**config.mk**
```make
export PLATFORM = ihp-sg13g2
export DESIGN_NAME = fft_frame_arbiter_flat
export DESIGN_NICKNAME = d
export VERILOG_FILES = /design/src/rtl/fft_pkg.sv /design/src/rtl/fft_frame_arbiter_if.sv /design/src/rtl/fft_frame_buf.sv /design/src/rtl/fft_frame_arbiter.sv /design/src/flat_wrapper.sv
export SDC_FILE = /design/constraint.sdc
export NUM_CORES = 1
export LEC_CHECK = 0
export ABC_AREA = 1
export BUFFER_PORTS_ARGS = -buffer_cell sg13g2_buf_2
export CAP_MARGIN = 20
export CORE_ASPECT_RATIO = 1.2
export CORE_MARGIN = 18
export CORE_UTILIZATION = 51
export DETAILED_ROUTE_END_ITERATION = 8
export HOLD_SLACK_MARGIN = 0.02
export MAX_ROUTING_LAYER = Metal4
export PLACE_DENSITY = 0.7
export SETUP_SLACK_MARGIN = 0.3
export SLEW_MARGIN = 20
export SYNTH_ARGS = -nofsm -noshare
export SYNTH_HDL_FRONTEND = slang
export SYNTH_SLANG_ARGS = --single-unit
```
**constraint.sdc**
```tcl
create_clock -name clk -period 1.8 [get_ports clk]
set_clock_uncertainty 0.2 [all_clocks]
set_input_delay 0 -clock clk [delete_from_list [all_inputs] [get_ports clk]]
set_output_delay 0 -clock clk [all_outputs]
set_load 0.1 [all_outputs]
```
**src/rtl/fft_pkg.sv**
```systemverilog
// Shared constants and types for the FFT frame arbiter.
//   N        samples per frame fed to the FFT core
//   DW_IN    input sample width
//   DW_OUT   FFT result word width
//   N_OUT    result words per frame (real block then imag block)
//   TIMEOUT  cycles from burst start to the last result before abort
package fft_pkg;
    localparam int N       = 32;
    localparam int DW_IN   = 11;
    localparam int DW_OUT  = 17;
    localparam int N_OUT   = 64;
    localparam int TIMEOUT = 256;
    localparam int ID_W    = 1;
    localparam int WC_W    = $clog2(N);
    localparam int OC_W    = $clog2(N_OUT);
    localparam int WD_W    = $clog2(TIMEOUT);

    typedef enum logic [1:0] {IDLE, LOAD, BURST, WAIT} state_t;
endpackage

```
**src/rtl/fft_frame_arbiter_if.sv**
```systemverilog
// Source-side and result-side bus of the FFT frame arbiter.
//   s_valid/s_data/s_ready  two sample sources, bit/slice i = source i
//   out_*                   tagged result word stream, no backpressure
// master = sources + result sink, slave = the arbiter.
interface fft_frame_arbiter_if;
    import fft_pkg::*;
    logic [1:0]         s_valid;
    logic [2*DW_IN-1:0] s_data;
    logic [1:0]         s_ready;
    logic               out_valid;
    logic [DW_OUT-1:0]  out_data;
    logic [ID_W-1:0]    out_id;
    logic               out_first;
    logic               out_last;

    modport master (output s_valid, s_data,
                    input  s_ready, out_valid, out_data, out_id, out_first, out_last);
    modport slave  (input  s_valid, s_data,
                    output s_ready, out_valid, out_data, out_id, out_first, out_last);
endinterface

```
**src/rtl/fft_frame_buf.sv**
```systemverilog
// One-frame sample buffer: N x DW_IN registers, one write port,
// combinational read port. Contents are never cleared.
//   clk    clock
//   we     write enable, waddr/wdata write address/data
//   raddr  read address, rdata read data (same cycle)
module fft_frame_buf
    import fft_pkg::*;
(
    input  logic             clk,
    input  logic             we,
    input  logic [WC_W-1:0]  waddr,
    input  logic [DW_IN-1:0] wdata,
    input  logic [WC_W-1:0]  raddr,
    output logic [DW_IN-1:0] rdata
);
    logic [N-1:0][DW_IN-1:0] mem;

    always_ff @(posedge clk) begin
        if (we) mem[waddr] <= wdata;
    end

    assign rdata = mem[raddr];
endmodule

```
**src/rtl/fft_frame_arbiter.sv**
```systemverilog
// Shares one 32-point FFT core between two sample sources, a frame at a
// time. Round-robin grant, buffers one frame (sources may stall), replays
// it as an unbroken N-cycle burst, then tags the N_OUT result words with
// the source id. A watchdog resets the FFT if results never arrive.
//   clk, rst         clock, synchronous active-high reset
//   bus              source inputs and tagged result outputs
//   fft_valid_o/x_o  sample burst to the FFT
//   fft_rst_n_o      FFT reset, held low 2 cycles after rst or an abort
//   fft_finish_i/answer_i  FFT result stream
//   frame_done       pulse with the last result word
//   err_timeout      pulse when the watchdog aborts a frame
//   busy             high whenever the FSM is not idle
module fft_frame_arbiter
    import fft_pkg::*;
(
    input  logic              clk,
    input  logic              rst,
    fft_frame_arbiter_if.slave bus,
    output logic              fft_valid_o,
    output logic [DW_IN-1:0]  fft_x_o,
    output logic              fft_rst_n_o,
    input  logic              fft_finish_i,
    input  logic [DW_OUT-1:0] fft_answer_i,
    output logic              frame_done,
    output logic              err_timeout,
    output logic              busy
);
    state_t            state;
    logic              g, last_grant, gn;
    logic [WC_W-1:0]   wcnt, rcnt;
    logic [OC_W-1:0]   ocnt;
    logic [WD_W-1:0]   wdog;
    logic [1:0]        rst_hold;
    logic [1:0]        s_ready_q;
    logic              out_valid_q, out_first_q, out_last_q;
    logic [DW_OUT-1:0] out_data_q;
    logic [ID_W-1:0]   out_id_q;
    logic              wr_en, cap, done, expire, active;
    logic [DW_IN-1:0]  wr_data, rd_data;

    assign bus.s_ready   = s_ready_q;
    assign bus.out_valid = out_valid_q;
    assign bus.out_data  = out_data_q;
    assign bus.out_id    = out_id_q;
    assign bus.out_first = out_first_q;
    assign bus.out_last  = out_last_q;

    // Both requesting: alternate; otherwise whoever asks.
    assign gn      = (bus.s_valid == 2'b11) ? ~last_grant : bus.s_valid[1];
    assign wr_en   = (state == LOAD) && bus.s_valid[g] && s_ready_q[g];
    assign wr_data = g ? bus.s_data[2*DW_IN-1:DW_IN] : bus.s_data[DW_IN-1:0];
    assign active  = (state == BURST) || (state == WAIT);
    assign cap     = active && fft_finish_i;
    assign done    = cap && (ocnt == OC_W'(N_OUT-1));
    assign expire  = active && (wdog == WD_W'(TIMEOUT-1));

    fft_frame_buf u_buf (
        .clk   (clk),
        .we    (wr_en),
        .waddr (wcnt),
        .wdata (wr_data),
        .raddr (rcnt),
        .rdata (rd_data)
    );

    always_ff @(posedge clk) begin
        if (rst) begin
            state       <= IDLE;
            g           <= 1'b0;
            last_grant  <= 1'b1;
            wcnt        <= '0;
            rcnt        <= '0;
            ocnt        <= '0;
            wdog        <= '0;
            rst_hold    <= 2'd2;
            fft_rst_n_o <= 1'b0;
            s_ready_q   <= '0;
            fft_valid_o <= 1'b0;
            fft_x_o     <= '0;
            out_valid_q <= 1'b0;
            out_data_q  <= '0;
            out_id_q    <= '0;
            out_first_q <= 1'b0;
            out_last_q  <= 1'b0;
            frame_done  <= 1'b0;
            err_timeout <= 1'b0;
            busy        <= 1'b0;
        end else begin
            out_valid_q <= 1'b0;
            out_first_q <= 1'b0;
            out_last_q  <= 1'b0;
            frame_done  <= 1'b0;
            err_timeout <= 1'b0;

            // FFT reset countdown; rst_n releases when the count hits zero.
            if (rst_hold != 2'd0) begin
                rst_hold    <= rst_hold - 2'd1;
                fft_rst_n_o <= (rst_hold == 2'd1);
            end

            if (cap) begin
                out_valid_q <= 1'b1;
                out_data_q  <= fft_answer_i;
                out_id_q    <= g;
                out_first_q <= (ocnt == '0);
                out_last_q  <= done;
                ocnt        <= ocnt + 1'b1;
            end

            case (state)
                IDLE: begin
                    // Hold off arbitration until the FFT is out of reset.
                    if (fft_rst_n_o && (bus.s_valid != 2'b00)) begin
                        g          <= gn;
                        last_grant <= gn;
                        s_ready_q  <= gn ? 2'b10 : 2'b01;
                        state      <= LOAD;
                        busy       <= 1'b1;
                    end
                end
                LOAD: begin
                    if (wr_en) begin
                        wcnt <= wcnt + 1'b1;
                        if (wcnt == WC_W'(N-1)) begin
                            // buf[0] is already stable, so the burst starts
                            // on the very next cycle.
                            s_ready_q   <= '0;
                            state       <= BURST;
                            fft_valid_o <= 1'b1;
                            fft_x_o     <= rd_data;
                            rcnt        <= WC_W'(1);
                            wdog        <= '0;
                        end
                    end
                end
                BURST, WAIT: begin
                    if (state == BURST) begin
                        // rcnt wraps to 0 once buf[N-1] has been issued.
                        if (rcnt == '0) begin
                            fft_valid_o <= 1'b0;
                            fft_x_o     <= '0;
                            state       <= WAIT;
                        end else begin
                            fft_x_o <= rd_data;
                            rcnt    <= rcnt + 1'b1;
                        end
                    end
                    wdog <= wdog + 1'b1;
                    // Completion takes priority over a same-cycle expiry.
                    if (done) begin
                        state       <= IDLE;
                        busy        <= 1'b0;
                        frame_done  <= 1'b1;
                        ocnt        <= '0;
                        rcnt        <= '0;
                        fft_valid_o <= 1'b0;
                        fft_x_o     <= '0;
                    end else if (expire) begin
                        state       <= IDLE;
                        busy        <= 1'b0;
                        err_timeout <= 1'b1;
                        ocnt        <= '0;
                        rcnt        <= '0;
                        fft_valid_o <= 1'b0;
                        fft_x_o     <= '0;
                        fft_rst_n_o <= 1'b0;
                        rst_hold    <= 2'd2;
                    end
                end
                default: state <= IDLE;
            endcase
        end
    end
endmodule

```
**src/flat_wrapper.sv**
```systemverilog
// flat-port wrapper written by rule: the top's interface ports become plain ports
module fft_frame_arbiter_flat import fft_pkg::*;
  (clk, rst, fft_valid_o, fft_x_o, fft_rst_n_o, fft_finish_i, fft_answer_i, frame_done, err_timeout, busy, bus_s_valid, bus_s_data, bus_s_ready, bus_out_valid, bus_out_data, bus_out_id, bus_out_first, bus_out_last);
  fft_frame_arbiter_if bus_i ();
  input  logic clk;
  input  logic rst;
  output logic fft_valid_o;
  output logic [DW_IN-1:0] fft_x_o;
  output logic fft_rst_n_o;
  input  logic fft_finish_i;
  input  logic [DW_OUT-1:0] fft_answer_i;
  output logic frame_done;
  output logic err_timeout;
  output logic busy;
  input wire logic [$bits(bus_i.s_valid)-1:0] bus_s_valid;
  input wire logic [$bits(bus_i.s_data)-1:0] bus_s_data;
  output wire logic [$bits(bus_i.s_ready)-1:0] bus_s_ready;
  output wire logic [$bits(bus_i.out_valid)-1:0] bus_out_valid;
  output wire logic [$bits(bus_i.out_data)-1:0] bus_out_data;
  output wire logic [$bits(bus_i.out_id)-1:0] bus_out_id;
  output wire logic [$bits(bus_i.out_first)-1:0] bus_out_first;
  output wire logic [$bits(bus_i.out_last)-1:0] bus_out_last;
  assign bus_i.s_valid = bus_s_valid;
  assign bus_i.s_data = bus_s_data;
  assign bus_s_ready = bus_i.s_ready;
  assign bus_out_valid = bus_i.out_valid;
  assign bus_out_data = bus_i.out_data;
  assign bus_out_id = bus_i.out_id;
  assign bus_out_first = bus_i.out_first;
  assign bus_out_last = bus_i.out_last;
  fft_frame_arbiter u_core (.clk(clk), .rst(rst), .bus(bus_i), .fft_valid_o(fft_valid_o), .fft_x_o(fft_x_o), .fft_rst_n_o(fft_rst_n_o), .fft_finish_i(fft_finish_i), .fft_answer_i(fft_answer_i), .frame_done(frame_done), .err_timeout(err_timeout), .busy(busy));
endmodule
```
**ihp-sg13g2_excerpts/config.mk**
```make
# Some lines of ihp-sg13g2/config.mk
# A value set with ?= is a default, which the design's own settings replace.
export DONT_USE_CELLS += \
sg13g2_lgcp_1 \
sg13g2_sighold \
sg13g2_slgcp_1 \
sg13g2_dfrbp_2
export IO_PLACER_V ?= Metal2
export IO_PLACER_H ?= Metal3
export CORE_MARGIN ?= 17.5
export PLACE_DENSITY ?= 0.65
export MIN_ROUTING_LAYER    ?= Metal2
export MAX_ROUTING_LAYER    ?= Metal5
```
**ihp-sg13g2_excerpts/tech.lef**
```lef
# Some lines of ihp-sg13g2/lef/sg13g2_tech.lef
LAYER Metal1
  TYPE ROUTING ;
  DIRECTION HORIZONTAL ;
  PITCH 0.42 ;
  WIDTH 0.16 ;
END Metal1
LAYER Metal2
  TYPE ROUTING ;
  DIRECTION VERTICAL ;
  PITCH 0.48 ;
  WIDTH 0.20 ;
END Metal2
LAYER Metal3
  TYPE ROUTING ;
  DIRECTION HORIZONTAL ;
  PITCH 0.42 ;
  WIDTH 0.20 ;
END Metal3
LAYER Metal4
  TYPE ROUTING ;
  DIRECTION VERTICAL ;
  PITCH 0.48 ;
  WIDTH 0.20 ;
END Metal4
LAYER Metal5
  TYPE ROUTING ;
  DIRECTION HORIZONTAL ;
  PITCH 0.42 ;
  WIDTH 0.20 ;
END Metal5
# Some lines of ihp-sg13g2/lef/sg13g2_stdcell.lef
SITE CoreSite
  CLASS CORE ;
  SIZE 0.48 BY 3.78 ;
END CoreSite
```
**ihp-sg13g2_excerpts/setRC.tcl**
```tcl
# Some lines of ihp-sg13g2/setRC.tcl
# Resistance in kohm and capacitance in pF, per um of wire. Final timing uses extracted values instead.
set_layer_rc -layer Metal2 -resistance 2.53519E-03 -capacitance 1.69121E-04
set_layer_rc -layer Metal3 -resistance 1.54329E-03 -capacitance 1.82832E-04
set_layer_rc -layer Metal4 -resistance 6.31424E-04 -capacitance 1.66454E-04
set_layer_rc -layer Metal5 -resistance 6.84051E-04 -capacitance 8.57431E-05
set_wire_rc -signal -resistance 2.07259E-03 -capacitance 1.73072E-04
set_wire_rc -clock -resistance 2.48603E-03 -capacitance 1.44812E-04
```
**ihp-sg13g2_excerpts/cells.lib**
```liberty
/* Parts of the Liberty data used for synthesis and timing (excerpt, values as in the source).
   Cells: for some kinds of gate, the type with the most instances after synthesis (run 1). It also
   covers part of the worst setup path after synthesis (run 1). Some of that path's arcs have their
   delay table, with only the index points near the path's slews and loads. Other cells, attributes
   and tables are omitted. */
/* ihp-sg13g2/lib/sg13g2_stdcell_typ_1p20V_25C.lib */
library (sg13g2_stdcell_typ_1p20V_25C) {
  delay_model : table_lookup;
  capacitive_load_unit (1,pf);
  leakage_power_unit : "1pW";
  time_unit : "1ns";
  voltage_unit : "1V";
  nom_temperature : 25;
  nom_voltage : 1.2;
  operating_conditions (sg13g2_stdcell_typ_1p20V_25C) {
    process : 1;
    temperature : 25;
    voltage : 1.2;
  }
  lu_table_template (TIMING_DELAY_7x7ds1) {
    variable_1 : input_net_transition;
    variable_2 : total_output_net_capacitance;
  }
  cell (sg13g2_a21oi_1) {
    area : 9.072;
    cell_leakage_power : 114.477;
    pin (Y) {
      direction : "output";
      function : "!((A1*A2)+B1)";
    }
    pin (A1) {
      direction : "input";
      capacitance : 0.00301392;
    }
    pin (A2) {
      direction : "input";
      capacitance : 0.00304949;
    }
    pin (B1) {
      direction : "input";
      capacitance : 0.00287829;
    }
  }
  cell (sg13g2_buf_4) {
    area : 14.5152;
    pin (X) {
      direction : "output";
      function : "A";
      timing () {
        related_pin : "A";
        timing_sense : positive_unate;
        timing_type : combinational;
        cell_fall (TIMING_DELAY_7x7ds1) {
          index_1 ("0.0186, 0.0966");
          index_2 ("0.001, 0.0936");
          values ( \
            "0.0624446, 0.126646", \
            "0.0998451, 0.165055" \
          );
        }
      }
    }
    pin (A) {
      direction : "input";
      capacitance : 0.00370215;
    }
  }
  cell (sg13g2_dfrbpq_1) {
    area : 48.9888;
    cell_leakage_power : 510.516;
    pin (Q) {
      direction : "output";
      function : "IQ";
      timing () {
        related_pin : "CLK";
        timing_sense : non_unate;
        timing_type : rising_edge;
        cell_rise (TIMING_DELAY_7x7ds1) {
          index_1 ("0.0186, 0.0966");
          index_2 ("0.0648, 0.108");
          values ( \
            "0.336742, 0.456284", \
            "0.374646, 0.494267" \
          );
        }
      }
    }
    pin (CLK) {
      direction : "input";
      capacitance : 0.00276968;
    }
    pin (D) {
      direction : "input";
      capacitance : 0.00141962;
    }
    pin (RESET_B) {
      direction : "input";
      capacitance : 0.00508666;
    }
    ff (IQ,IQN) {
      clear : "RESET_B'";
      clocked_on : "CLK";
      next_state : "D";
    }
  }
  cell (sg13g2_inv_1) {
    area : 5.4432;
    cell_leakage_power : 63.0032;
    pin (Y) {
      direction : "output";
      function : "!(A)";
    }
    pin (A) {
      direction : "input";
      capacitance : 0.00286745;
    }
  }
  cell (sg13g2_inv_2) {
    area : 7.2576;
    pin (Y) {
      direction : "output";
      function : "!(A)";
      timing () {
        related_pin : "A";
        timing_sense : negative_unate;
        timing_type : combinational;
        cell_rise (TIMING_DELAY_7x7ds1) {
          index_1 ("0.0186, 0.0966, 0.174");
          index_2 ("0.001, 0.0468, 0.078");
          values ( \
            "0.0178818, 0.0843021, 0.127549", \
            "0.0336635, 0.126716, 0.171697", \
            "0.0413265, 0.160105, 0.210484" \
          );
        }
      }
    }
    pin (A) {
      direction : "input";
      capacitance : 0.00567488;
    }
  }
  cell (sg13g2_nand2_1) {
    area : 7.2576;
    cell_leakage_power : 81.2456;
    pin (Y) {
      direction : "output";
      function : "!(A*B)";
    }
    pin (A) {
      direction : "input";
      capacitance : 0.00288593;
    }
    pin (B) {
      direction : "input";
      capacitance : 0.00297812;
    }
  }
  cell (sg13g2_nand2_2) {
    area : 10.8864;
    pin (Y) {
      direction : "output";
      function : "!(A*B)";
      timing () {
        related_pin : "A";
        timing_sense : negative_unate;
        timing_type : combinational;
        cell_fall (TIMING_DELAY_7x7ds1) {
          index_1 ("0.0186, 0.0966, 0.174");
          index_2 ("0.001, 0.0468");
          values ( \
            "0.027759, 0.128487", \
            "0.0486642, 0.169885", \
            "0.0604594, 0.205843" \
          );
        }
      }
    }
    pin (A) {
      direction : "input";
      capacitance : 0.00559162;
    }
    pin (B) {
      direction : "input";
      capacitance : 0.00571313;
    }
  }
  cell (sg13g2_nor2_1) {
    area : 7.2576;
    pin (Y) {
      direction : "output";
      function : "!(A+B)";
      timing () {
        related_pin : "B";
        timing_sense : negative_unate;
        timing_type : combinational;
        cell_fall (TIMING_DELAY_7x7ds1) {
          index_1 ("0.0186, 0.0966");
          index_2 ("0.001, 0.0234, 0.039");
          values ( \
            "0.0219387, 0.0737406, 0.108211", \
            "0.0431965, 0.119781, 0.157191" \
          );
        }
      }
    }
    pin (A) {
      direction : "input";
      capacitance : 0.00304068;
    }
    pin (B) {
      direction : "input";
      capacitance : 0.00291906;
    }
  }
  cell (sg13g2_o21ai_1) {
    area : 9.072;
    cell_leakage_power : 126.64;
    pin (Y) {
      direction : "output";
      function : "!((A1+A2)*B1)";
    }
    pin (A1) {
      direction : "input";
      capacitance : 0.00337155;
    }
    pin (A2) {
      direction : "input";
      capacitance : 0.0033406;
    }
    pin (B1) {
      direction : "input";
      capacitance : 0.00320963;
    }
  }
}
```
After elaboration in Yosys (flattened, before gate mapping) --
Index checks and enable logic that the tools add are counted.
Operators by class: $add $sub $neg 5, order comparisons 4, equal/unequal tests 15, multiplexer cells 67, bitwise operators 3, reductions and logical operators 29
Operators by type and width (count):
- bitwise mux 352 bit | 1
- two-way mux 11 bit | 9
- binary-select mux 11 bit (select 5 bit) | 1
- demux 11 bit (select 5 bit) | 1
- two-way mux 2 bit | 15
- two-way mux 5 bit | 6
- two-way mux 6 bit | 4
- one-hot mux 11 bit (2 select lines) | 1
- two-way mux 1 bit | 21
- two-way mux 8 bit | 2
- one-hot mux 8 bit (2 select lines) | 1
- AND reduction 5 bit | 3
- < comparator 5 x 6 -> 1 bit, second input constant | 2
- adder 5 x 1 -> 5 bit, second input constant | 2
- one-hot mux 5 bit (2 select lines) | 1
- nonzero test 2 bit | 5
- adder 8 x 1 -> 8 bit, second input constant | 1
- equality test 8 bit, second input constant | 1
- inequality test 4 x 1 -> 1 bit, second input constant | 2
- AND reduction 4 bit | 2
- logical AND 1 bit | 7
- adder 6 x 1 -> 6 bit, second input constant | 1
- equality test 2 bit, second input constant | 3
- equality test 6 bit, second input constant | 1
- 21 further kinds | 30
Word-level totals: register bits after elaboration 421, output and inout bits 39

Longest topological paths before layout --
Gate-level depths: netlist (run 1).
depth in word-level cells 7, mapped depth 16, gate-level depth less buffers 13

Modules after synthesis --
Synthesis (run 1) repeated with hierarchy kept, for this count alone.
Unflattened totals: cell total of the unflattened synthesis 2515, area total of the unflattened synthesis 40052.8 um2
Modules (own cells, without submodules):
- fft_frame_buf | instances 1, cells an instance 2136, area each 34050.8 um2, seq. area each 17244.1 um2
- fft_frame_arbiter | instances 1, cells an instance 379, area each 6002.0 um2, seq. area each 3380.2 um2

Worst setup path after synthesis (run 1) --
Ideal clock, no wire load.
path kind reg2reg, from reg u_core.s_ready_q[0], in the netlist u_core.bus.s_ready[0], to reg u_core.rcnt[3], arrival time 1.382 ns, required time 1.482 ns, slack 0.100 ns, stages on the path, launching flop included 14, path buffers 2, clock period less this slack 1.700 ns, path through dfrbpq_1 -> nand3_1 -> nand2_1 -> nand2_2 -> nor2_2 -> nor2_1 -> buf_4 -> inv_2 -> nor2b_2 -> buf_8 -> nand2_2 -> nand2_2 -> nand2_2 -> nor2_2
On the way: cells in the longest elaborated chain, start to end 5
RTL lines:
- start, declared | line fft_frame_arbiter.sv:34 | logic [1:0] s_ready_q;
- start signal, assigned | line fft_frame_arbiter.sv:116 | s_ready_q <= gn ? 2'b10 : 2'b01;
- two-way mux 1 bit (not written as such) (2 in a row) | line fft_frame_arbiter.sv:50 | assign wr_en = (state == LOAD) && bus.s_valid[g] && s_ready_q[g];
- logical AND 1 bit | line fft_frame_arbiter.sv:50
- inequality test 2 bit (no source line)
- AND reduction 5 bit (no source line)
- end signal, assigned | line fft_frame_arbiter.sv:145 | rcnt <= rcnt + 1'b1;
- end, declared | line fft_frame_arbiter.sv:30 | logic [WC_W-1:0] wcnt, rcnt;
Every way passes these cells. The select of a mux whose other input is x is not followed. A chain may end at the register's enable or synchronous reset.

Worst setup path in the final report (run 1) --
from reg u_core.rcnt[1], to reg u_core.fft_x_o[0]
On the way: cells in the longest elaborated chain, start to end 7
RTL lines:
- binary-select mux 11 bit (select 5 bit) | line fft_frame_buf.sv:22 | assign rdata = mem[raddr];
- two-way mux 11 bit (not written as such) | line fft_frame_buf.sv:22
- two-way mux 11 bit | line fft_frame_arbiter.sv:139 | if (rcnt == '0) begin
- two-way mux 11 bit | line fft_frame_arbiter.sv:137 | if (state == BURST) begin
- two-way mux 11 bit | line fft_frame_arbiter.sv:158 | end else if (expire) begin
- two-way mux 11 bit | line fft_frame_arbiter.sv:150 | if (done) begin
- one-hot mux 11 bit (2 select lines) * | line fft_frame_arbiter.sv:110 | case (state)
- end signal, assigned | line fft_frame_arbiter.sv:130 | fft_x_o <= rd_data;
- end signal, assigned | line fft_frame_arbiter.sv:144 | fft_x_o <= rd_data;
- end, declared | line fft_frame_arbiter.sv:20 | output logic [DW_IN-1:0] fft_x_o,
Mark *: on every way between the ends. The rest lies on a longest branch, timed or not. The select of a mux whose other input is x is not followed.

Cells and area after synthesis (run 1), for the excerpt's cell types --
Cells by type:
- nand2_1 | count 501, area 3636.1 um2
- o21ai_1 | count 454, area 4118.7 um2
- dfrbpq_1 | count 421, area 20624.3 um2
- a21oi_1 | count 123, area 1115.9 um2
- inv_1 | count 121, area 658.6 um2
- nor2_1 | count 96, area 696.7 um2
- nand2_2 | count 32, area 348.4 um2
- buf_4 | count 25, area 362.9 um2
- inv_2 | count 5, area 36.3 um2
- other types (22) | count 612, area 5685.6 um2
- total | count 2390, area 37283.4 um2

Slew, load and delay along the worst setup path after synthesis (run 1) --
Ideal clock, no wire load.
Launch: path kind reg2reg, launch clock arrival 0.0000 ns
Arc by arc:
- dfrbpq_1 | timing arc CLK -> Q, transitions rise -> rise, slew at the input 0.0000 ns, output load 0.1062 pF, cell delay 0.4423 ns
- nand3_1 | timing arc B -> Y, transitions rise -> fall, slew at the input 0.4352 ns, output load 0.0028 pF, cell delay 0.1475 ns
- nand2_1 | timing arc A -> Y, transitions fall -> rise, slew at the input 0.1018 ns, output load 0.0116 pF, cell delay 0.0859 ns
- nand2_2 | timing arc B -> Y, transitions rise -> fall, slew at the input 0.0756 ns, output load 0.0082 pF, cell delay 0.0681 ns
- nor2_2 | timing arc B -> Y, transitions fall -> rise, slew at the input 0.0443 ns, output load 0.0089 pF, cell delay 0.0635 ns
- nor2_1 | timing arc B -> Y, transitions rise -> fall, slew at the input 0.0587 ns, output load 0.0036 pF, cell delay 0.0402 ns
- buf_4 | timing arc A -> X, transitions fall -> fall, slew at the input 0.0265 ns, output load 0.0289 pF, cell delay 0.0856 ns
- inv_2 | timing arc A -> Y, transitions fall -> rise, slew at the input 0.0369 ns, output load 0.0117 pF, cell delay 0.0385 ns
- nor2b_2 | timing arc B_N -> Y, transitions rise -> rise, slew at the input 0.0342 ns, output load 0.0087 pF, cell delay 0.1090 ns
- buf_8 | timing arc A -> X, transitions rise -> rise, slew at the input 0.0558 ns, output load 0.0261 pF, cell delay 0.0838 ns
- nand2_2 | timing arc A -> Y, transitions rise -> fall, slew at the input 0.0281 ns, output load 0.0276 pF, cell delay 0.0904 ns
- nand2_2 | timing arc A -> Y, transitions fall -> rise, slew at the input 0.0938 ns, output load 0.0057 pF, cell delay 0.0475 ns
- nand2_2 | timing arc A -> Y, transitions rise -> fall, slew at the input 0.0368 ns, output load 0.0055 pF, cell delay 0.0429 ns
- nor2_2 | timing arc B -> Y, transitions fall -> rise, slew at the input 0.0365 ns, output load 0.0014 pF, cell delay 0.0371 ns
At the end point: arrival time 1.3822 ns, required time 1.4818 ns, slack 0.0997 ns

==> summary.txt, run 1 <==
Final layout
  – Final non-filler cell total: 3297
  – Final Util: 70.90%
  – Design Area, Final: 0.05147 mm^2
  – N_diodes: 0
  – Area Growth Syn to Fin: 38.06%
  – Storage cell area: 0.02065 mm^2
  – Fraction of layout cells with a size suffix above 1: 20.56%
  – Multi-input combinational cell area: 0.01456 mm^2
  – Filler cell count in the final layout: 3159
  – Post-layout nets: 3339
  – Most frequent cells in the layout: 454 x o21ai_1, 423 x nand2_1, 421 x tiehi
  – Commonest non-fill, non-tap cell in the layout: o21ai_1

Global route
  – First-pass GRT wire length: 131400 um
  – Total GRT Usage: 16.49%
  – Largest net degree at the start of global routing: 9
  – Total grt overflow: 0
  – Initial antenna violation count: 0
  – Vias in the first global route: 18368

Job
  – Max Cap Viol: 0

Worst setup path
  – CP arrival: 1.64 ns
  – Worst Path Max Fanout: 6
  – Worst setup SP type: register
  – Critical Path RT: 1.76 ns
  – Critical path class: reg -> reg
  – CP endpoint kind: register

Logic synthesis
  – Mapped Area: 0.03728 mm^2
  – Syn Inst Count: 2390
  – Syn Area/Cell: 15.60 um^2
  – Register area share after synthesis: 55.32%
  – Simple-gate share of the synthesized area: 22.72%
  – Ys flop type: dfrbpq_1
  – Post-synthesis xor/xnor area fraction: 0.03893%
  – FF+latch count, synth: 421
  – Post-synth cell types: 31
  – Largest family of logic cells by synthesized area: simple AND/OR/NAND/NOR gates
  – Synth warn: 1
  – Post-synthesis mux area share: 0%
  – Post-synthesis compound-gate area fraction: 14.75%

Clocking
  – CTS root buf: buf_16
  – Sink Count: 421
  – Worst-Skew Late Latency: 0.29 ns
  – TritonCTS clock tree: built
  – Reg clk slew, reported paths: 0.03 ns
  – H-tree depth: 3
  – Cts bufs inserted: 62
  – Clock buffer depth: 3

Placement
  – Final HPWL DP: 63130 um
  – Gp weighted congestion: 0.6439
  – Port bufs: 82
  – Area after DPL: 0.04228 mm^2
  – Placed Instances: 3021

STA
  – Worst slew margin: 86.58%
  – Final Critical Period: 1.684 ns
  – Endpoints failing setup: 0
  – Pins Over Slew Limit: 0
  – Slew at the pin with the worst max-slew slack: 0.3366 ns
  – Final Hold Viols: 0
  – Unrepaired setup endpoints after global routing: true
  – Pins over their fanout limit: 0
  – Period utilisation layout: 93.55%
  – F_max: 593.9 MHz

Detailed routing
  – Vias: 19678
  – Starting DRT DRC Count: 1609
  – Metal4 wire length: 8562 um
  – Metal2 Wirelength: 48250 um
  – Drt first pass iters: 5
  – Vias per inst: 5.968
  – DRC viols: 0
  – Wire per inst: 27.94 um
  – Post-DRT Antenna Nets: 0
  – Final wirelength: 92110 um
  – Wire length on Metal3: 35300 um

Die
  – Chip height: 332.2 um
  – Die W: 282.8 um
  – Die area: 0.09395 mm^2
  – Num rows: 78
  – Core area: 0.07260 mm^2
  – Well-tap cell count: 0
  – I/O pin count: 83
  – Initial core utilization: 51.35%

Status
  – Status: complete, no violations

Power
  – P_leak: 1749 nW
  – VDD IR max: 0.01840 V
  – PD cells: 501.5 mW/mm^2
  – Design Power: 25.81 mW

Hold path
  – Hold crit path type: reg -> reg
==> registers in the layout, indices dropped and copies added (netlist names) <==
signal                cells
u_core.bus.out_valid      1
u_core.bus.out_first      1
u_core.fft_x_o           11
u_core.fft_rst_n_o        1
u_core.last_grant         1
u_core.bus.out_data      17
u_core.u_buf.mem        352
u_core.bus.out_last       1
u_core.fft_valid_o        1
u_core.g                  1
u_core.err_timeout        1
u_core.state              2
u_core.bus.s_ready        2
u_core.wdog               8
u_core.wcnt               5
u_core.rcnt               5
u_core.bus.out_id         1
u_core.busy               1
u_core.frame_done         1
u_core.rst_hold           2
u_core.ocnt               6
==> logic make-up after synthesis <==
kind of cell | after synthesis
AO/OA/AOI/OAI | 600
XOR/XNOR | 1
buffers and inverters | 337
flip-flops | 421
other | 1
AND/OR/NAND/NOR | 1030
==> layer usage <==
metal   track usage (%)  share of wire [%]
Metal2            31.36                 52
Metal3            16.66                 38
Metal4            1.408                9.3
Metal5                -                  0
==> timing repair <==
action                                  4_1_cts  5_1_grt
endpoints found under the setup margin      372      377
resized for setup                           255      362
hold buffers                                 44        0
setup buffers                                85       81
endpoints found under the hold margin       163        0
pin swaps                                    63      111
==> area by class of cell <==
class                      instances  share of cell area (%)
multi-input combinational       1631                   28.28
clock buffer                      66                   5.774
timing repair buffer             632                   18.44
sequential                       421                   40.11
inverter                         126                   1.459
tie                              421                   5.936
==> final timing paths <==
path                                         end                           from  cells past startpoint  slack (ns)
hold reg to reg    u_core.rst_hold[0]$_SDFF_PP0_  u_core.rst_hold[0]$_SDFF_PP0_                      1        0.08
hold / removal     u_core.rst_hold[0]$_SDFF_PP0_  u_core.rst_hold[0]$_SDFF_PP0_                      1        0.08
setup reg to reg  u_core.fft_x_o[0]$_SDFFE_PP0P_    u_core.rcnt[1]$_SDFFE_PP0P_                     12        0.12
setup / recovery  u_core.fft_x_o[0]$_SDFFE_PP0P_    u_core.rcnt[1]$_SDFFE_PP0P_                     12        0.12
==> synthesized netlist by cell type, types with 32 or more instances <==
cell type  count  area, um^2
buf_2         79       716.7
inv_1        121       658.6
nand2_2       32       348.4
nand2b_1     148        1343
o21ai_1      454        4119
nor2_1        96       696.7
nand2_1      501        3636
buf_1        100       725.8
a21oi_1      123        1116
nand3_1      150        1361
nor3_1        39       353.8
dfrbpq_1     421       20620
==> critical path, cell delays in order (launching register included) <==
cell	delay, ns
dfrbpq_2	0.24
buf_1	0.11
nor2_2	0.15
buf_8	0.14
buf_8	0.08
o21ai_1	0.05
o21ai_1	0.15
nor2_2	0.10
nor2_2	0.06
nor2_1	0.05
nand3_1	0.05
nand3_1	0.09
a21oi_1	0.08
==> report_power, final <==
group	internal (mW)	total [mW]	switching [mW]
sequential	13.0	13.1	0.103
clock	5.28	8.08	2.79
combinational	1.90	4.68	2.78
==> stage by stage <==
stage               hold slack (ns)  setup slack [ns]  setup TNS [ns]
floorplan                  -0.06133            0.2570               0
global placement        -0.00003186           -0.2570          -2.818
detailed placement          0.01164           -0.2538          -2.958
CTS                         0.03975            0.1710               0
global route                0.05883           0.04250               0
finish                      0.08244            0.1162               0
Note: power is estimated with default switching activity, not from simulation.
==> run 2, diff against run 1 <==
Clock period 1.8 ns to 1.9 ns, I/O delays scaled along.
==> run 2 against run 1 <==
  * Fmax fell by 1.1%
  * Largest power group unchanged
  * Die area did not move
  * Combinational power fell by 6.4%
  * Clock-buffer cell count did not move
  * Total power fell by 5.4%
  * Sequential cell count did not move
  * Cell area fell by 3.5%
  * Worst hold slack got worse by 0.016 ns
  * Utilization fell by 2.5 points
  * Non-clock buffer count fell by 23
  * Setup slack improved by 0.082 ns
  * Critical path type unchanged
==> summary.txt, run 2 (synthesis results as in run 1) <==
Status
  – Status: complete, no violations (unchanged)

Die
  – Initial core utilization: 51.35% (unchanged)
  – Well-tap cell count: 0 (unchanged)
  – Die W: 282.8 um (unchanged)
  – Chip height: 332.2 um (unchanged)
  – Num rows: 78 (unchanged)
  – I/O pin count: 83 (unchanged)
  – Core area: 0.07260 mm^2 (unchanged)
  – Die area: 0.09395 mm^2 (unchanged)

Final layout
  – Area Growth Syn to Fin: 33.27% (was 38.06%)
  – Max reg flops: 352 (unchanged)
  – Final non-filler cell total: 3274 (was 3297)
  – Storage cell area: 0.02065 mm^2 (about the same)
  – Post-layout nets: 3316 (was 3339)
  – Filler cell count in the final layout: 3341 (was 3159)
  – Multi-input combinational cell area: 0.01442 mm^2 (was 0.01456 mm^2)
  – Most frequent cells in the layout: 454 x o21ai_1, 451 x nand2_1, 421 x tiehi (was 454 x o21ai_1, 423 x nand2_1, 421 x tiehi)
  – Commonest non-fill, non-tap cell in the layout: o21ai_1 (unchanged)
  – Fraction of layout cells with a size suffix above 1: 18.66% (was 20.56%)
  – Biggest register: u_core.u_buf.mem (unchanged)
  – Design Area, Final: 0.04969 mm^2 (was 0.05147 mm^2)
  – N_diodes: 0 (unchanged)

Clocking
  – TritonCTS clock tree: built (unchanged)
  – Sink Count: 421 (unchanged)
  – Reg clk slew, reported paths: 0.03 ns (about the same)
  – H-tree depth: 3 (unchanged)
  – Worst-Skew Late Latency: 0.29 ns (about the same)
  – CTS root buf: buf_16 (unchanged)
  – Cts bufs inserted: 62 (unchanged)
  – Clock buffer depth: 3 (unchanged)

STA
  – Worst hold slack: 0.06638 ns (was 0.08244 ns)
  – Pins Over Slew Limit: 0 (unchanged)
  – F_max: 587.6 MHz (was 593.9 MHz)
  – Slew at the pin with the worst max-slew slack: 0.3443 ns (was 0.3366 ns)
  – Endpoints failing setup: 0 (unchanged)
  – Final Critical Period: 1.702 ns (was 1.684 ns)
  – Worst slew margin: 86.27% (was 86.58%)
  – Pins over their fanout limit: 0 (unchanged)
  – Final Hold Viols: 0 (unchanged)
  – Unrepaired setup endpoints after global routing: true (unchanged)
  – Period utilisation layout: 89.57% (was 93.55%)

Global route
  – Vias in the first global route: 18378 (was 18368)
  – Total grt overflow: 0 (unchanged)
  – First-pass GRT wire length: 131400 um (about the same)
  – Largest net degree at the start of global routing: 9 (unchanged)
  – Total GRT Usage: 16.55% (was 16.49%)
  – Initial antenna violation count: 1 (was 0)

Hold path
  – Hold crit path type: in -> reg (was reg -> reg)

Detailed routing
  – Final wirelength: 90260 um (was 92110 um)
  – DRC viols: 0 (unchanged)
  – Vias per inst: 5.915 (was 5.968)
  – Drt first pass iters: 5 (unchanged)
  – Starting DRT DRC Count: 1628 (was 1609)
  – Vias: 19367 (was 19678)
  – Post-DRT Antenna Nets: 0 (unchanged)
  – Wire per inst: 27.57 um (was 27.94 um)

Power
  – P_leak: 1801 nW (was 1749 nW)
  – Design Power: 24.41 mW (was 25.81 mW)
  – VDD IR max: 0.01369 V (was 0.01840 V)
  – PD cells: 491.3 mW/mm^2 (was 501.5 mW/mm^2)

Placement
  – Area after DPL: 0.04219 mm^2 (was 0.04228 mm^2)
  – Final HPWL DP: 64920 um (was 63130 um)
  – Port bufs: 82 (unchanged)
  – Gp weighted congestion: 0.6531 (was 0.6439)
  – Placed Instances: 3032 (was 3021)

Worst setup path
  – Critical path class: reg -> reg (unchanged)
  – Critical Path RT: 1.85 ns (was 1.76 ns)
  – Worst Path Max Fanout: 8 (was 6)
  – Worst setup SP type: register (unchanged)
  – CP arrival: 1.65 ns (was 1.64 ns)
  – CP endpoint kind: register (unchanged)

Job
  – Max Cap Viol: 0 (unchanged)
==> run 2: path summary, 6_finish.rpt <==
kind	to	slack (ns)	cells after the start	startpoint
worst max register to register	u_core.u_buf.mem[280]$_DFFE_PP_	0.20	13	u_core.g$_SDFFE_PP0P_
worst min register to register	u_core.u_buf.mem[1]$_DFFE_PP_	0.08	2	u_core.u_buf.mem[1]$_DFFE_PP_
worst max-delay path	u_core.u_buf.mem[280]$_DFFE_PP_	0.20	13	u_core.g$_SDFFE_PP0P_
worst min-delay path	u_core.u_buf.mem[203]$_DFFE_PP_	0.07	5	bus_s_data[5]
==> run 2: routing by layer <==
metal	wire, um	track usage [%]	vias up
Metal3	35190	16.80	882
Metal5	0	-	-
Metal2	47450	31.35	8937
Metal1	-	-	9548
Metal4	7616	1.426	0
==> run 2: what timing repair did <==
action	in CTS	in global routing
pin swaps	43	86
setup buffers	39	91
hold buffers	46	0
endpoints found under the setup margin	344	361
resized for setup	202	277
hold endpoints to repair	188	0
==> run 2: stage by stage <==
stage               worst slack [ns]  util, %  TNS, ns
finish                        0.1981    68.44        0
CTS                           0.2366    65.08        0
global placement             -0.1218    58.11  -0.2546
floorplan                     0.3570        -        0
global route                  0.1195    68.44        0
detailed placement           -0.1471    58.11  -0.2819
==> run 2: worst max-delay path, stage by stage (launching register included) <==
cell      delay, ns
dfrbpq_2       0.20
inv_4          0.03
nand3_1        0.10
nand2_2        0.06
nand2_2        0.09
nor2_2         0.12
inv_4          0.06
buf_1          0.09
nor2_2         0.11
buf_8          0.11
nand2_2        0.08
buf_8          0.11
buf_2          0.11
o21ai_1        0.09
==> run 2: cell type report <==
class / count / share of cell area, %
inverter: 126 / 1.486
timing repair buffer: 609 / 15.80
sequential: 421 / 41.56
clock buffer: 66 / 5.981
multi-input combinational: 1631 / 29.02
tie: 421 / 6.149
==> run 2: power by group <==
| part | internal (mW) | total (mW) | switching, mW |
|---|---|---|---|
| logic | 1.76 | 4.38 | 2.63 |
| registers | 12.3 | 12.4 | 0.102 |
| clock network | 5.01 | 7.65 | 2.65 |
==> run 3, diff against run 2 <==
Settings changed: ABC_AREA 1 to unset, CAP_MARGIN 20 to 10, PLACE_DENSITY 0.7 to 0.71, SYNTH_HIERARCHICAL set to 1.
==> run 3 against run 2 <==
  * Global-route usage decreased by 3.8 points
  * Via count shrank 35%
  * Synthesized cell count is 41% lower
  * Critical path depth decreased by 4
  * Largest cell class unchanged
  * Die area shrank 1.9%
  * First-iteration DRC count down 56%
  * Clock-buffer cell count unchanged
==> summary.txt, run 3 <==
Worst setup path
  – Worst setup SP type: register (unchanged)
  – Worst Path Max Fanout: 8 (unchanged)
  – RR Startpoint: u_core/g$_SDFFE_PP0P_ (was u_core.g$_SDFFE_PP0P_)
  – Critical path class: reg -> reg (unchanged)
  – CP arrival: 1.59 ns (was 1.65 ns)
  – Critical Path RT: 1.86 ns (was 1.85 ns)
  – Crit path launch: u_core/g$_SDFFE_PP0P_ (was u_core.g$_SDFFE_PP0P_)
  – CP endpoint kind: register (unchanged)

Final layout
  – Commonest non-fill, non-tap cell in the layout: tiehi (was o21ai_1)
  – Final non-filler cell total: 2115 (was 3274)
  – Post-layout nets: 2157 (was 3316)
  – Fraction of layout cells with a size suffix above 1: 16.97% (was 18.66%)
  – Final Util: 64.25% (was 68.44%)
  – N_diodes: 0 (unchanged)
  – Max reg flops: 352 (unchanged)
  – Biggest register: u_core/u_buf/mem (was u_core.u_buf.mem)
  – Design Area, Final: 0.04560 mm^2 (was 0.04969 mm^2)
  – Most frequent cells in the layout: 421 x tiehi, 413 x dfrbpq_1, 388 x mux2_1 (was 454 x o21ai_1, 451 x nand2_1, 421 x tiehi)
  – Area Growth Syn to Fin: 24.92% (was 33.27%)

Status
  – Status: complete, no violations (unchanged)

Detailed routing
  – Starting DRT DRC Count: 709 (was 1628)
  – Wire per inst: 31.51 um (was 27.57 um)
  – Post-DRT Antenna Nets: 0 (unchanged)
  – Drt first pass iters: 4 (was 5)
  – Metal2 Wirelength: 37300 um (was 47450 um)
  – Metal4 wire length: 1148 um (was 7616 um)
  – DRC viols: 0 (unchanged)
  – Vias: 12569 (was 19367)
  – Final wirelength: 66650 um (was 90260 um)
  – Wire length on Metal3: 28200 um (was 35190 um)
  – Vias per inst: 5.943 (was 5.915)

Logic synthesis
  – FF+latch count, synth: 421 (unchanged)
  – Mapped Area: 0.03650 mm^2 (was 0.03728 mm^2)
  – Ys flop type: dfrbpq_1 (unchanged)
  – Register area share after synthesis: 56.51% (was 55.32%)
  – Cell taking the most area after synthesis: dfrbpq_1 (unchanged)
  – Post-synth cell types: 39 (was 31)
  – Most numerous cell in the Yosys netlist: dfrbpq_1 (was nand2_1)
  – Syn Area/Cell: 26.09 um^2 (was 15.60 um^2)
  – Top cell type's share of synthesized area: 56.51% (was 55.32%)
  – Syn Inst Count: 1399 (was 2390)
  – Synth warn: 5 (was 1)
  – Synth top area cells: dfrbpq_1 57%, mux2_1 20%, mux4_1 9.4%, buf_8 2.1%, buf_1 1.2% (was dfrbpq_1 55%, o21ai_1 11%, nand2_1 9.8%, nand3_1 3.6%, nand2b_1 3.6%)
  – Synth cell count leaders: 421 x dfrbpq_1, 401 x mux2_1, 90 x mux4_1, 58 x buf_1, 57 x nand2_1 (was 501 x nand2_1, 454 x o21ai_1, 421 x dfrbpq_1, 150 x nand3_1, 148 x nand2b_1)

STA
  – Final Critical Period: 1.634 ns (was 1.702 ns)
  – Final Hold Viols: 0 (unchanged)
  – Period utilisation layout: 85.99% (was 89.57%)
  – F_max: 612.1 MHz (was 587.6 MHz)
  – Post-Route Setup TNS: 0 ns (unchanged)
  – Endpoints failing setup: 0 (unchanged)
  – Worst slew margin: 87.63% (was 86.27%)
  – Pins Over Slew Limit: 0 (unchanged)
  – Unrepaired setup endpoints after global routing: true (unchanged)
  – Pins over their fanout limit: 0 (unchanged)
  – Slew at the pin with the worst max-slew slack: 0.3102 ns (was 0.3443 ns)

Power
  – Sequential share of power: 60.0% (was 50.7%)
  – Net Switching: 2.875 mW (was 5.374 mW)
  – P_leak: 1959 nW (was 1801 nW)
  – Clk pwr share: 38.0% (was 31.4%)
  – Switching share of power: 14.34% (was 22.01%)
  – VDD IR max: 0.006258 V (was 0.01369 V)
  – PD cells: 439.8 mW/mm^2 (was 491.3 mW/mm^2)
  – Logic pwr share: 2.0% (was 18.0%)
  – P_int: 17.17 mW (was 19.04 mW)

Clocking
  – Reg clk slew, reported paths: 0.03 ns (about the same)
  – Clock buffer depth: 3 (unchanged)
  – TritonCTS clock tree: built (unchanged)
  – H-tree depth: 3 (unchanged)
  – CTS root buf: buf_16 (unchanged)
  – Cts bufs inserted: 62 (unchanged)
  – Sink Count: 421 (unchanged)
  – Worst-Skew Late Latency: 0.28 ns (was 0.29 ns)

Global route
  – Total grt overflow: 0 (unchanged)
  – Initial antenna violation count: 0 (was 1)
  – Total GRT Usage: 12.72% (was 16.55%)
  – Vias in the first global route: 13358 (was 18378)
  – First-pass GRT wire length: 99510 um (was 131400 um)
  – Largest net degree at the start of global routing: 9 (unchanged)

Job
  – Max Cap Viol: 0 (unchanged)

Die
  – Initial core utilization: 51.43% (was 51.35%)
  – Core area: 0.07097 mm^2 (was 0.07260 mm^2)
  – Die W: 280.2 um (was 282.8 um)
  – Die area: 0.09221 mm^2 (was 0.09395 mm^2)
  – Num rows: 77 (was 78)
  – Chip height: 329.1 um (was 332.2 um)
  – I/O pin count: 83 (unchanged)
  – Well-tap cell count: 0 (unchanged)

Placement
  – Final HPWL DP: 48520 um (was 64920 um)
  – Area after DPL: 0.04036 mm^2 (was 0.04219 mm^2)
  – Placed Instances: 1942 (was 3032)
  – Port bufs: 82 (unchanged)
  – Gp weighted congestion: 0.5972 (was 0.6531)

Hold path
  – Hold crit path type: in -> reg (unchanged)
  – Hold Crit Start: fft_answer_i[13] (was bus_s_data[5])
[run 3: cell types whose count changed in the layout (fill, tap and decap cells not counted), sizes merged, moves of 42 or more]
cell,change
nand2b,-136
inv,-111
nand3,-136
nand2,-475
nor3,-42
a21oi,-89
mux4,+90
o21ai,-424
mux2,+405
buf,-247
[run 3: through the flow]
step	worst slack (ns)	total power, mW	hold slack (ns)
after floorplan	0.2478	12.35	-0.09424
after global placement	0.03714	12.45	-0.02666
after detailed placement	0.03289	12.45	-0.02377
after CTS	0.2548	20.05	0.02157
after global routing	0.1561	20.44	0.03152
final	0.2662	20.05	0.07231
[run 3: worst max-delay path, cell delays in order, from the launching register on]
cell and delay, ns:
dfrbpq_2 0.18, nand3b_1 0.14, a21oi_2 0.11, buf_2 0.10, buf_8 0.07, nand3_1 0.13
buf_8 0.14, or2_2 0.19, buf_2 0.11, mux2_1 0.14
[run 3: repair_timing]
action,in CTS,in global routing
resized for setup,46,110
hold endpoints to repair,95,4
hold buffers,46,1
setup buffers,27,33
pin swaps,17,24
endpoints found under the setup margin,328,358
[run 3: final timing paths]
| kind | end | slack, ns | depth (start not counted) |
|---|---|---|---|
| setup / recovery | u_core/u_buf/mem[40]$_DFFE_PP_ | 0.27 | 9 |
| hold reg to reg | u_core/rst_hold[0]$_SDFF_PP0_ | 0.07 | 1 |
| hold / removal | u_core/bus.out_data[13]$_SDFFE_PP0P_ | 0.07 | 4 |
| setup reg to reg | u_core/u_buf/mem[40]$_DFFE_PP_ | 0.27 | 9 |
[run 3: final cells by class]
class	count	area, um^2
Fill cell	3092	25370
Sequential cell	421	20640
Multi-Input combinational cell	829	14030
Timing Repair Buffer	363	4819
Tie cell	421	3055
Clock buffer	66	2972
Inverter	15	83.46
[run 3: cells by family (layout without fill, tap and decap cells)]
family | count (synthesis) | count (layout) | synth area share (%)
buffers and inverters | 147 | 444 | 5.234
other | 2 | 421 | 0.03977
muxes | 495 | 495 | 29.55
xor gates and xnor gates | 18 | 18 | 0.7158
AOI/OAI and AO/OA | 81 | 81 | 2.166
and+or+nand+nor | 235 | 235 | 5.791
DFF | 421 | 421 | 56.51
[run 3: power groups by stage]
stage / combinational (mW) / sequential [mW] / clock [mW]
CTS: 0.381 / 12.0 / 7.63
finish: 0.405 / 12.0 / 7.61
global placement: 0.317 / 12.1 / 0
global route: 0.455 / 12.0 / 7.96
detailed placement: 0.321 / 12.1 / 0
floorplan: 0.202 / 12.1 / 0
[run 3: layer usage]
layer   global-route usage [%]  part of all wire [%]  vias to the layer above
Metal4                 0.06471                   1.7                        0
Metal2                   23.62                    56                     5876
Metal1                       -                     -                     6500
Metal5                       -                     0                        -
Metal3                   14.14                    42                      193
